### src/rtl/prog_table_fsm_if.sv
// Table configuration port of prog_table_fsm: write/read strobes, address, data and error pulse.
interface prog_table_fsm_if #(
   parameter int unsigned IN_W  = 2,
   parameter int unsigned ST_W  = 3,
   parameter int unsigned OUT_W = 3
);
   localparam int unsigned A_W = IN_W + ST_W;
   localparam int unsigned E_W = ST_W + OUT_W;

   logic           cfg_we;
   logic           cfg_re;
   logic [A_W-1:0] cfg_addr;
   logic [E_W-1:0] cfg_wdata;
   logic [E_W-1:0] cfg_rdata;
   logic           cfg_err;

   modport master (
      output cfg_we, cfg_re, cfg_addr, cfg_wdata,
      input  cfg_rdata, cfg_err
   );

   modport slave (
      input  cfg_we, cfg_re, cfg_addr, cfg_wdata,
      output cfg_rdata, cfg_err
   );
endinterface

### src/rtl/prog_table_fsm.sv
// Table-driven Moore FSM engine: transition RAM loaded via cfg port, run/step control,
// saturating transition counter and stuck detection.
module prog_table_fsm #(
   parameter int unsigned IN_W      = 2,
   parameter int unsigned ST_W      = 3,
   parameter int unsigned OUT_W     = 3,
   parameter int unsigned RST_STATE = 0,
   parameter int unsigned RST_OUT   = 0,
   parameter int unsigned CNT_W     = 8,
   parameter int unsigned STUCK_N   = 4
) (
   input  logic               clk,
   input  logic               reset,
   input  logic               clr,
   input  logic               run,
   input  logic               step,
   input  logic [IN_W-1:0]    in_sym,
   output logic [ST_W-1:0]    state,
   output logic [OUT_W-1:0]   out_sym,
   output logic [CNT_W-1:0]   trans_cnt,
   output logic               stuck,
   prog_table_fsm_if.slave    cfg
);
   localparam int unsigned A_W   = IN_W + ST_W;
   localparam int unsigned E_W   = ST_W + OUT_W;
   localparam int unsigned DEPTH = 1 << A_W;
   localparam int unsigned RL_W  = $clog2(STUCK_N + 1);

   logic [E_W-1:0]   tbl_q [DEPTH];

   logic [ST_W-1:0]  state_q, state_d;
   logic [OUT_W-1:0] out_q, out_d;
   logic [CNT_W-1:0] cnt_q, cnt_d;
   logic [RL_W-1:0]  rl_q, rl_d;
   logic             stuck_q, stuck_d;
   logic [E_W-1:0]   rdata_q, rdata_d;
   logic             err_q, err_d;

   logic             adv_c;
   logic             cfg_wr_c;
   logic [E_W-1:0]   entry_c;
   logic [ST_W-1:0]  nxt_st_c;

   // Next-state, counter, stuck and config-port logic
   always_comb begin
      adv_c    = run | (step & ~run);
      entry_c  = tbl_q[{in_sym, state_q}];
      nxt_st_c = entry_c[E_W-1:OUT_W];
      state_d  = state_q;
      out_d    = out_q;
      cnt_d    = cnt_q;
      rl_d     = rl_q;
      stuck_d  = stuck_q;

      if (clr) begin
         state_d = ST_W'(RST_STATE);
         out_d   = OUT_W'(RST_OUT);
         cnt_d   = '0;
         rl_d    = '0;
         stuck_d = 1'b0;
      end else if (adv_c) begin
         state_d = nxt_st_c;
         out_d   = entry_c[OUT_W-1:0];
         if (cnt_q != '1) cnt_d = cnt_q + CNT_W'(1);
         // Run-length saturates at STUCK_N so stuck stays set until a changing advance
         if (nxt_st_c == state_q) begin
            if (rl_q < RL_W'(STUCK_N)) rl_d = rl_q + RL_W'(1);
         end else begin
            rl_d = '0;
         end
         stuck_d = (rl_d == RL_W'(STUCK_N));
      end

      cfg_wr_c = cfg.cfg_we & ~run & ~step;
      err_d    = cfg.cfg_we & (run | step);
      rdata_d  = cfg.cfg_re ? tbl_q[cfg.cfg_addr] : rdata_q;
   end

   always_ff @(posedge clk or negedge reset) begin
      if (!reset) begin
         state_q <= ST_W'(RST_STATE);
         out_q   <= OUT_W'(RST_OUT);
         cnt_q   <= '0;
         rl_q    <= '0;
         stuck_q <= 1'b0;
         rdata_q <= '0;
         err_q   <= 1'b0;
      end else begin
         state_q <= state_d;
         out_q   <= out_d;
         cnt_q   <= cnt_d;
         rl_q    <= rl_d;
         stuck_q <= stuck_d;
         rdata_q <= rdata_d;
         err_q   <= err_d;
      end
   end

   // Transition RAM is never reset; contents survive reset and clr
   always_ff @(posedge clk) begin
      if (cfg_wr_c) tbl_q[cfg.cfg_addr] <= cfg.cfg_wdata;
   end

   assign state         = state_q;
   assign out_sym       = out_q;
   assign trans_cnt     = cnt_q;
   assign stuck         = stuck_q;
   assign cfg.cfg_rdata = rdata_q;
   assign cfg.cfg_err   = err_q;
endmodule

### src/flat_wrapper.sv
// flat-port wrapper written by rule: the top's interface ports become plain ports
module prog_table_fsm_flat 
#(
   parameter int unsigned IN_W      = 2,
   parameter int unsigned ST_W      = 3,
   parameter int unsigned OUT_W     = 3,
   parameter int unsigned RST_STATE = 0,
   parameter int unsigned RST_OUT   = 0,
   parameter int unsigned CNT_W     = 8,
   parameter int unsigned STUCK_N   = 4
)
  (clk, reset, clr, run, step, in_sym, state, out_sym, trans_cnt, stuck, cfg_cfg_we, cfg_cfg_re, cfg_cfg_addr, cfg_cfg_wdata, cfg_cfg_rdata, cfg_cfg_err);
  prog_table_fsm_if #(.IN_W(IN_W), .ST_W(ST_W), .OUT_W(OUT_W)) cfg_i ();
  input  logic clk;
  input  logic reset;
  input  logic clr;
  input  logic run;
  input  logic step;
  input  logic [IN_W-1:0] in_sym;
  output logic [ST_W-1:0] state;
  output logic [OUT_W-1:0] out_sym;
  output logic [CNT_W-1:0] trans_cnt;
  output logic stuck;
  input wire logic [$bits(cfg_i.cfg_we)-1:0] cfg_cfg_we;
  input wire logic [$bits(cfg_i.cfg_re)-1:0] cfg_cfg_re;
  input wire logic [$bits(cfg_i.cfg_addr)-1:0] cfg_cfg_addr;
  input wire logic [$bits(cfg_i.cfg_wdata)-1:0] cfg_cfg_wdata;
  output wire logic [$bits(cfg_i.cfg_rdata)-1:0] cfg_cfg_rdata;
  output wire logic [$bits(cfg_i.cfg_err)-1:0] cfg_cfg_err;
  assign cfg_i.cfg_we = cfg_cfg_we;
  assign cfg_i.cfg_re = cfg_cfg_re;
  assign cfg_i.cfg_addr = cfg_cfg_addr;
  assign cfg_i.cfg_wdata = cfg_cfg_wdata;
  assign cfg_cfg_rdata = cfg_i.cfg_rdata;
  assign cfg_cfg_err = cfg_i.cfg_err;
  prog_table_fsm #(.IN_W(IN_W), .ST_W(ST_W), .OUT_W(OUT_W), .RST_STATE(RST_STATE), .RST_OUT(RST_OUT), .CNT_W(CNT_W), .STUCK_N(STUCK_N)) u_core (.clk(clk), .reset(reset), .clr(clr), .run(run), .step(step), .in_sym(in_sym), .state(state), .out_sym(out_sym), .trans_cnt(trans_cnt), .stuck(stuck), .cfg(cfg_i));
endmodule
### config.mk
export PLATFORM = ihp-sg13g2
export DESIGN_NAME = prog_table_fsm_flat
export DESIGN_NICKNAME = d
export VERILOG_FILES = /design/src/rtl/prog_table_fsm_if.sv /design/src/rtl/prog_table_fsm.sv /design/src/flat_wrapper.sv
export SDC_FILE = /design/constraint.sdc
export NUM_CORES = 1
export LEC_CHECK = 0
export ABC_AREA = 1
export ABC_CLOCK_PERIOD_IN_PS = 2450
export BUFFER_PORTS_ARGS = -buffer_cell sg13g2_buf_2
export CORE_ASPECT_RATIO = 2
export CORE_MARGIN = 30
export CORE_UTILIZATION = 59
export CTS_CLUSTER_SIZE = 7
export DETAILED_ROUTE_END_ITERATION = 10
export GPL_ROUTABILITY_DRIVEN = 0
export MAX_ROUTING_LAYER = Metal4
export PLACE_DENSITY = 0.89
export SLEW_MARGIN = 20
export SYNTH_ARGS = -nofsm -noshare
export SYNTH_HDL_FRONTEND = slang
export SYNTH_SLANG_ARGS = --single-unit
### constraint.sdc
create_clock -name clk -period 2.45 [get_ports clk]
set_input_delay 0.1225 -clock clk [delete_from_list [all_inputs] [get_ports clk]]
set_output_delay 0.1225 -clock clk [all_outputs]
set_load 0.01 [all_outputs]
==> impl_metrics.toml, run 1 <==
[layout]
layout_common_cells = "358 x nand2_1, 225 x o21ai_1, 217 x dfrbpq_1"
final_cell_area_um2 = 24700
area_growth_pct = 14.4
mostFrequentLayoutCell = "nand2_1"
drive_above_1_share_pct = 7.13
fin_nets = 1761
layout.cells.non_filler = 1740
fillers = 1739
antenna_cells = 0

[placement]
dp.cells = 1698
dpl-instance-area_um2 = 23000
pre_cts_ws_ns = 0.587
io_buffers = 41
detailed_place_hpwl_um = 41100

[clock_tree]
numCtsBuffers = 40
path_clk_slew_ns = 0.02
clk_path_buf_depth = 3
ctsResizeCount = 0
cts_root_buf = "buf_8"
cts_sinks = 217
cts_tree = "done"
h-tree-depth = 3
clock_latency_ns = 0.30

[critical_path]
startpoint_type = "flop"
critical_path.slowest_cell = "dfrbpq_1"
path_max_fanout = 8
path_buf_inv = 4
cp_common_cell = "nand2_1"
arrival_ns = 2.09
crit_path_end_kind = "flop"
cp.required_ns = 2.61
max_stage_delay_ns = 0.29
crit_family = "simple AND/OR/NAND/NOR gates"
path_class = "reg -> reg"
path_cells = "buf_1, buf_1, buf_1, a21oi_1, nand2_1, nand3_1, nand2_1, nand2_1, nand2_1, nand2_1, nand2_2, nand2_2, nand2_2, nand2_2, nor2_2, inv_2, o21ai_1"

[timing]
slew_viol_final = 0
setup_viol = 0
rsz0062_at_grt = "false"
fin_crit_sh_pct = 78.7
fin_ws_ns = 0.523
slew_headroom_pct = 85.6
tightest_slew_ns = 0.360
fmax_ghz = 0.519
clock_skew_ns = 0.0133
setup_tns_ns = 0
min_period_ns = 1.93
drv_fanout = 0
finalHoldViolCount = 0

[route]
vias = 12039
antenna_left = 0
vias_per_cell = 6.92
route.detailed.drc = 0
initialDrtViolationCount = 1241
dr.pass1.iters = 5
drt-total-wl_um = 52400
routedWlPerCell_um = 30.1

[global_routing]
grt_max_degree = 9
antenna_found_initial = 0
grt_overflow = 0
grt_first_pass_wirelength_um = 78600
grt_usage_pct = 14.9
first_global_vias = 10960

[floorplanning]
core_um2 = 36200
row_count = 71
initial_core_util_pct = 59.6
dieArea_um2 = 64500
taps = 0
die_h_um = 330
fp.dieW_um = 195
io_pins = 42

[synthesis]
yosysSeqAreaShare_pct = 49.3
synth_area_per_cell_um2 = 15.1
synth_cell_types = 32
synth.ff_latch_count = 217
yosys_warnings = 1
synthCells = 1431
syn-cell-area_um2 = 21600

[pwr]
p_per_area_nw_per_um2 = 379
peakVddDrop_uv = 5630
p_leak_nw = 855

[flow_run]
drv_cap = 0

[min_path]
hold_class = "in -> reg"

[outcome]
status = "finished clean"
-- registers in the layout (all words and copies together) (netlist names) --
signal                flops
u_core.tbl_q            192
u_core.trans_cnt          8
u_core.cfg.cfg_rdata      6
u_core.out_sym            3
u_core.rl_q               3
u_core.state              3
u_core.cfg.cfg_err        1
u_core.stuck              1
-- final cells by class --
| class | count | area, um^2 | area share (%) |
|---|---|---|---|
| flip-flops and latches | 217 | 10600 | 43.1 |
| multi-input cells | 1024 | 9060 | 36.7 |
| clock buffers | 41 | 1660 | 6.74 |
| repair buffers | 194 | 1500 | 6.09 |
| tie cells | 192 | 1390 | 5.65 |
| inverters | 72 | 428 | 1.74 |
-- worst min-delay path: cells and delay by family --
| family | cells | cell delay [ns] |
|---|---|---|
| buffers and inverters | 1 | 0.06 |
| and+or+nand+nor | 2 | 0.11 |
-- power by group --
part / total (mW) / internal [mW] / switching, mW
clock: 3.22 / 2.16 / 1.06
sequential: 5.37 / 5.18 / 0.190
combinational: 0.769 / 0.266 / 0.503
total: 9.36 / 7.60 / 1.76
-- timing repair --
item,in CTS,in global routing
setup buffers,0,0
setup endpoints to repair,0,0
hold buffers,1,0
endpoints found under the hold margin,1,0
-- kinds of logic after synthesis --
group	count (synthesis)	synth area share (%)
XOR/XNOR	2	0.135
buffers and inverters	189	8.70
AND/OR/NAND/NOR	574	21.6
AO/OA/AOI/OAI	444	19.9
flip-flops	217	49.3
other	1	0.0337
multiplexers	4	0.337
-- metal layers --
layer | global-route usage (%) | wire [um]
Metal2 | 28.4 | 24400
Metal3 | 12.9 | 18400
Metal4 | 3.93 | 9620
Metal5 | - | 0
-- cells in the mapped netlist --
master      n  share of area (%)
nand2_1   358                 12
o21ai_1   225                9.5
dfrbpq_1  217                 49
nand3_1   102                4.3
a22oi_1   101                5.1
a21oi_1    99                4.2
inv_1      66                1.7
buf_2      57                2.4
buf_1      40                1.3
nand2b_1   28                1.2
nor2_1     27               0.91
nor4_1     12               0.61
nand2_2    10               0.50
buf_16      9                1.9
nor3_1      9               0.38
nor3_2      9               0.68
a221oi_1    8               0.54
buf_8       8               0.87
a21o_1      7               0.41
nor2b_1     7               0.29
nand2b_2    5               0.34
nor2_2      5               0.25
a21oi_2     4               0.27
mux2_1      4               0.34
buf_4       3               0.20
inv_2       3               0.10
inv_8       2               0.17
xnor2_1     2               0.13
and2_1      1              0.042
inv_4       1              0.050
nand3b_1    1              0.059
tiehi       1              0.034
-- path summary, 6_finish.rpt --
check	start	endpoint	slack [ns]	depth (start not counted)
max in group asynchronous	reset	u_core.cfg.cfg_rdata[0]$_DFFE_PN0P_	2.04	2
min in group asynchronous	reset	u_core.out_sym[1]$_DFFE_PN0P_	0.09	1
worst max register to register	u_core.state[2]$_DFFE_PN0P_	u_core.rl_q[1]$_DFFE_PN0P_	0.52	17
worst min register to register	u_core.out_sym[2]$_DFFE_PN0P_	u_core.out_sym[2]$_DFFE_PN0P_	0.30	2
worst max-delay path	u_core.state[2]$_DFFE_PN0P_	u_core.rl_q[1]$_DFFE_PN0P_	0.52	17
worst min-delay path	step	u_core.cfg.cfg_err$_DFF_PN0_	0.07	3
-- per-stage QoR --
| stage | hold slack [ns] | total power [mW] | util, % |
|---|---|---|---|
| final | 0.0679 | 9.36 | 68.2 |
| after global routing | 0.0562 | 9.59 | 68.2 |
| after CTS | 0.0412 | 9.33 | 68.2 |
| after detailed placement | 0.290 | 6.13 | 63.5 |
| after global placement | 0.285 | 6.10 | 63.5 |
| after floorplan | 0.213 | 5.91 | - |
Power figures use the tool's default switching activity.
==> inputs of run 2 (changes only) <==
Settings changed: ABC_AREA 1 to 0, ABC_CLOCK_PERIOD_IN_PS 2450 to 2020.
Clock period 2.45 ns to 2.02 ns, I/O delays scaled along.
==> run 2 against run 1 <==
  * Clock skew is 0.0025 ns lower
  * Critical endpoint is now u_core.stuck$_DFFE_PN0P_
  * Design area grew 0.45%
  * Register-to-register slack got worse by 0.42 ns
  * Synthesized cell count shrank 40%
  * Critical path depth is 8 lower
  * Count of clock-buffer cells in the layout unchanged
  * Combinational power rose by 38%
==> impl_metrics.toml, run 2 <==
[outcome]
status = "finished clean"

[layout]
layout_common_cells = "223 x mux2_1, 217 x dfrbpq_1, 192 x tiehi"
fillers = 1499
layout.cells.non_filler = 1164
top_register = "u_core.tbl_q"
area_growth_pct = 15.4
drive_above_1_share_pct = 9.71
fin_nets = 1185
final-seq-area_um2 = 10600
antenna_cells = 0
mostFrequentLayoutCell = "mux2_1"
multi_input_area_um2 = 9810
final_cell_area_um2 = 24800
largest_register_ffs = 192

[global_routing]
antenna_found_initial = 0
grt_first_pass_wirelength_um = 67000
grt_usage_pct = 13.1
first_global_vias = 8311
grt_overflow = 0
grt_max_degree = 9

[clock_tree]
cts_sinks = 217
cts_root_buf = "buf_8"
hold_buffers = 3
clock_latency_ns = 0.29
postCtsSetupBuffers = 0
clk_path_buf_depth = 3
cts_tree = "done"
path_clk_slew_ns = 0.03
h-tree-depth = 3
numCtsBuffers = 40
ctsResizeCount = 0

[synthesis]
synth.area.top_cells = "dfrbpq_1 49%, mux2_1 19%, mux4_1 16%"
yosysSeqAreaShare_pct = 49.5
synth_area_per_cell_um2 = 24.9
synth.top_cell.area_share_pct = 49.5
yosysMostFrequentCell = "mux2_1"
synth_ff_type = "dfrbpq_1"
synth_top_cell_by_area = "dfrbpq_1"
syn-cell-area_um2 = 21500
yosys_warnings = 1
netlist_top_cells_count = "223 x mux2_1, 217 x dfrbpq_1, 93 x mux4_1"
synth_cell_types = 31
synth.ff_latch_count = 217
synthCells = 862

[floorplanning]
initial_core_util_pct = 59.5
core_um2 = 36100
die_h_um = 330
taps = 0
io_pins = 42
dieArea_um2 = 64300
row_count = 71
fp.dieW_um = 195

[timing]
slew_viol_final = 0
min_period_ns = 1.92
slew_headroom_pct = 83.9
tightest_slew_ns = 0.404
setup_tns_ns = 0
hold_slack_ns = 0.0380
drv_fanout = 0
setup_viol = 0
finalHoldViolCount = 0
fmax_ghz = 0.521
clock_skew_ns = 0.0108
fin_crit_sh_pct = 94.9
rsz0062_at_grt = "false"

[route]
dr.pass1.iters = 4
routedWlPerCell_um = 39.5
route.detailed.drc = 0
initialDrtViolationCount = 750
antenna_left = 0
vias = 8427
vias_per_cell = 7.24
drt-total-wl_um = 45900

[critical_path]
cp.required_ns = 2.18
critical_path.slowest_cell = "dfrbpq_1"
startpoint_type = "flop"
path_max_fanout = 8
crit_path_end_kind = "flop"
path_class = "reg -> reg"
path_cells = "buf_2, buf_2, mux4_1, nand2b_1, nand3_1, nand4_1, xor2_1, nand3_1, o21ai_1"
max_stage_delay_ns = 0.32
arrival_ns = 2.08

[placement]
dpl-instance-area_um2 = 23100
io_buffers = 41
dp.cells = 1120
detailed_place_hpwl_um = 34700

[pwr]
p_total_mw = 11.4
p_leak_nw = 885
p_per_area_nw_per_um2 = 462
peakVddDrop_uv = 3720

[flow_run]
drv_cap = 0

[min_path]
hold_class = "in -> reg"
==> run 2: final cells by class <==
cell class,instances,area share (%)
multi-input combinational,559,39.6
tie,192,5.62
timing repair buffer,151,5.09
sequential,217,42.9
inverter,4,0.0878
clock buffer,41,6.71
==> run 2: per-layer routing <==
layer / part of all wire [%] / vias up / global-route usage [%] / wire (um)
Metal5: 0 / - / - / 0
Metal4: 10 / 0 / 2.02 / 4820
Metal3: 36 / 445 / 11.6 / 16700
Metal2: 53 / 4085 / 26.0 / 24400
Metal1: - / 3897 / - / -
==> run 2: stage by stage <==
| stage | utilization (%) | setup WS [ns] |
|---|---|---|
| 2_1_floorplan | - | 0.545 |
| 3_3_place_gp | 64.0 | 0.252 |
| 3_5_place_dp | 64.0 | 0.181 |
| 4_1_cts | 68.7 | 0.151 |
| 5_1_grt | 68.7 | 0.0331 |
| 6_report | 68.7 | 0.102 |
==> run 2: worst paths after layout <==
kind	start	end	slack [ns]	cells past startpoint
hold reg to reg	u_core.stuck$_DFFE_PN0P_	u_core.stuck$_DFFE_PN0P_	0.29	2
setup reg to reg	u_core.state[2]$_DFFE_PN0P_	u_core.stuck$_DFFE_PN0P_	0.10	9
min in group asynchronous	reset	u_core.rl_q[0]$_DFFE_PN0P_	0.05	1
setup / recovery	u_core.state[2]$_DFFE_PN0P_	u_core.stuck$_DFFE_PN0P_	0.10	9
hold / removal	cfg_cfg_wdata[3]	u_core.tbl_q[17][3]$_DFFE_PP_	0.04	2
max in group asynchronous	reset	u_core.cfg.cfg_rdata[4]$_DFFE_PN0P_	1.62	2
==> run 2: report_power, final <==
| part | total (mW) | internal, mW | switching (mW) |
|---|---|---|---|
| logic | 1.06 | 0.598 | 0.458 |
| registers | 6.48 | 6.28 | 0.204 |
| clock network | 3.91 | 2.62 | 1.28 |
| total | 11.4 | 9.50 | 1.95 |
==> run 2: critical path, delay by kind of cell, from the launching register on <==
family                 cells  cell delay, ns
buffers and inverters      2            0.41
multiplexers               1            0.16
AO/OA/AOI/OAI              1            0.10
flip-flops                 1            0.32
AND/OR/NAND/NOR            4            0.51
XOR/XNOR                   1            0.27
==> run 2: logic make-up after synthesis <==
group	Yosys count	synth area share (%)
AOI/OAI and AO/OA	49	2.40
xor gates and xnor gates	8	0.541
buffers and inverters	85	4.77
DFF	217	49.5
muxes	316	35.3
other	1	0.0338
and+or+nand+nor	186	7.42
==> inputs of run 3 (changes only) <==
Settings changed: ABC_AREA 0 to 1.
==> run 3 against run 2 <==
  * Design area rose by 0.27%
  * Critical path depth grew 6
  * Count of clock-buffer cells in the layout stayed put
  * Sequential share of layout area shrank 0.12 points
  * Total power fell by 0.82%
  * Global-route usage rose by 1.4 points
  * Combinational power decreased by 12%
  * Die area is 0.33% higher
  * Largest power group unchanged
  * Non-clock buffer count grew 65
  * Flip-flop and latch count stayed put
  * Largest cell class unchanged
  * Utilization shrank 0.059 points
  * Critical endpoint is now u_core.rl_q[0]$_DFFE_PN0P_
  * Fmax grew 3.5%
==> impl_metrics.toml, run 3 (same netlist as run 1, synthesis figures left out) <==
[floorplanning]
io_pins = 42
fp.dieW_um = 195
taps = 0
initial_core_util_pct = 59.6
row_count = 71
dieArea_um2 = 64500
core_um2 = 36200
die_h_um = 330

[global_routing]
busiest_layer = "Metal2"
first_global_vias = 10926
grt_usage_pct = 14.5
use_metal4_pct = 3.72
antenna_found_initial = 0
grt_overflow = 0
use_metal3_pct = 12.7
use_metal2_pct = 27.5
grt_max_degree = 9
grt_first_pass_wirelength_um = 77200

[critical_path]
cp.required_ns = 2.19
path_max_fanout = 8
arrival_ns = 2.02
crit_path_end_kind = "flop"
cp_common_cell = "nand2_2"
path_cells = "buf_2, buf_1, buf_1, nand3_1, nand3_1, nand2_1, nand2_1, nand3_1, nand2_2, nand2_2, nand2_2, nand2_2, nor2_2, inv_2, o21ai_1"
startpoint_type = "flop"
max_stage_delay_ns = 0.31
critical_path.slowest_cell = "dfrbpq_1"
path_buf_inv = 4
path_class = "reg -> reg"
crit_family = "simple AND/OR/NAND/NOR gates"

[clock_tree]
postCtsSetupBuffers = 0
cts_tree = "done"
path_clk_slew_ns = 0.03
clk_path_buf_depth = 3
clock_latency_ns = 0.30
numCtsBuffers = 40
cts_sinks = 217
ctsResizeCount = 0
h-tree-depth = 3
cts_root_buf = "buf_8"

[timing]
setup_viol = 0
rsz0062_at_grt = "false"
min_period_ns = 1.85
drv_fanout = 0
clock_skew_ns = 0.00932
finalHoldViolCount = 0
tightest_slew_ns = 0.351
setup_tns_ns = 0
fmax_ghz = 0.540
fin_crit_sh_pct = 91.7
slew_headroom_pct = 86.0
slew_viol_final = 0

[min_path]
hold_class = "in -> reg"

[route]
route.detailed.drc = 0
antenna_left = 0
initialDrtViolationCount = 1152
vias_per_cell = 6.79
vias = 11967
drt-total-wl_um = 51000
dr.pass1.iters = 5
routedWlPerCell_um = 29.0

[outcome]
status = "finished clean"

[layout]
area_growth_pct = 15.2
largest_register_ffs = 192
layout_common_cells = "358 x nand2_1, 225 x o21ai_1, 217 x dfrbpq_1"
fin_nets = 1783
antenna_cells = 0
top_register = "u_core.tbl_q"
drive_above_1_share_pct = 7.43
fillers = 1693
final-seq-area_um2 = 10600
mostFrequentLayoutCell = "nand2_1"
multi_input_area_um2 = 9060

[placement]
detailed_place_hpwl_um = 39900
io_buffers = 41

[pwr]
combPwrFrac_pct = 8.2
p_leak_nw = 851
clockPowerShare_pct = 34.5
p_int_mw = 9.23
p_total_mw = 11.3
peakVddDrop_uv = 5560
p_per_area_nw_per_um2 = 457
switchingPower_mw = 2.12
seqPwrFrac_pct = 57.2
p_sw_share_pct = 18.7

[flow_run]
drv_cap = 0
-- run 3: power by group through the flow --
stage	logic (mW)	clock network, mW	registers [mW]
after floorplan	0.724	0	6.44
after global placement	0.858	0	6.52
after detailed placement	0.890	0	6.53
after CTS	0.904	3.93	6.49
after global routing	1.03	4.08	6.52
final	0.935	3.92	6.50
-- run 3: area by class of cell --
| type | count | share of cell area (%) |
|---|---|---|
| inverters | 72 | 1.72 |
| flip-flops and latches | 217 | 42.8 |
| repair buffers | 216 | 6.76 |
| clock buffers | 41 | 6.69 |
| tie cells | 192 | 5.61 |
| multi-input cells | 1024 | 36.4 |
-- run 3: worst reg2reg max path: stages, from the launching register on --
cell and delay (ns):
dfrbpq_1 0.31, buf_2 0.18, buf_1 0.18, buf_1 0.18
nand3_1 0.13, nand3_1 0.08, nand2_1 0.07, nand2_1 0.04
nand3_1 0.15, nand2_2 0.08, nand2_2 0.05, nand2_2 0.04
nand2_2 0.05, nor2_2 0.08, inv_2 0.04, o21ai_1 0.08
-- run 3: final timing paths --
| check | end | from | slack (ns) | depth (start not counted) |
|---|---|---|---|---|
| hold reg to reg | u_core.tbl_q[13][3]$_DFFE_PP_ | u_core.tbl_q[13][3]$_DFFE_PP_ | 0.30 | 2 |
| max in group asynchronous | u_core.trans_cnt[6]$_DFFE_PN0P_ | reset | 1.61 | 2 |
| setup / recovery | u_core.rl_q[0]$_DFFE_PN0P_ | u_core.state[2]$_DFFE_PN0P_ | 0.17 | 15 |
| setup reg to reg | u_core.rl_q[0]$_DFFE_PN0P_ | u_core.state[2]$_DFFE_PN0P_ | 0.17 | 15 |
| min in group asynchronous | u_core.rl_q[2]$_DFFE_PN0P_ | reset | 0.09 | 1 |
| hold / removal | u_core.cfg.cfg_err$_DFF_PN0_ | step | 0.03 | 3 |
-- run 3: through the flow --
stage	area (um^2)	utilization (%)	setup slack (ns)	cells	hold WS, ns
floorplan	23000	-	0.727	1622	0.191
global placement	23200	64.0	0.368	1720	0.261
detailed placement	23200	64.0	0.296	1720	0.268
CTS	24900	68.7	0.245	1762	0.00770
global route	24900	68.7	0.0856	1762	0.0166
finish	24900	68.7	0.168	1762	0.0320
-- run 3: per-layer routing --
| metal | part of all wire, % | wire (um) | vias to the layer above |
|---|---|---|---|
| Metal2 | 47 | 24000 | 5421 |
| Metal3 | 36 | 18200 | 988 |
| Metal5 | 0 | 0 | - |
| Metal1 | - | - | 5558 |
| Metal4 | 17 | 8810 | 0 |
-- run 3: what timing repair did --
action                     CTS  global route
setup endpoints to repair    0             0
hold buffers                 1             0
hold endpoints to repair     1             0
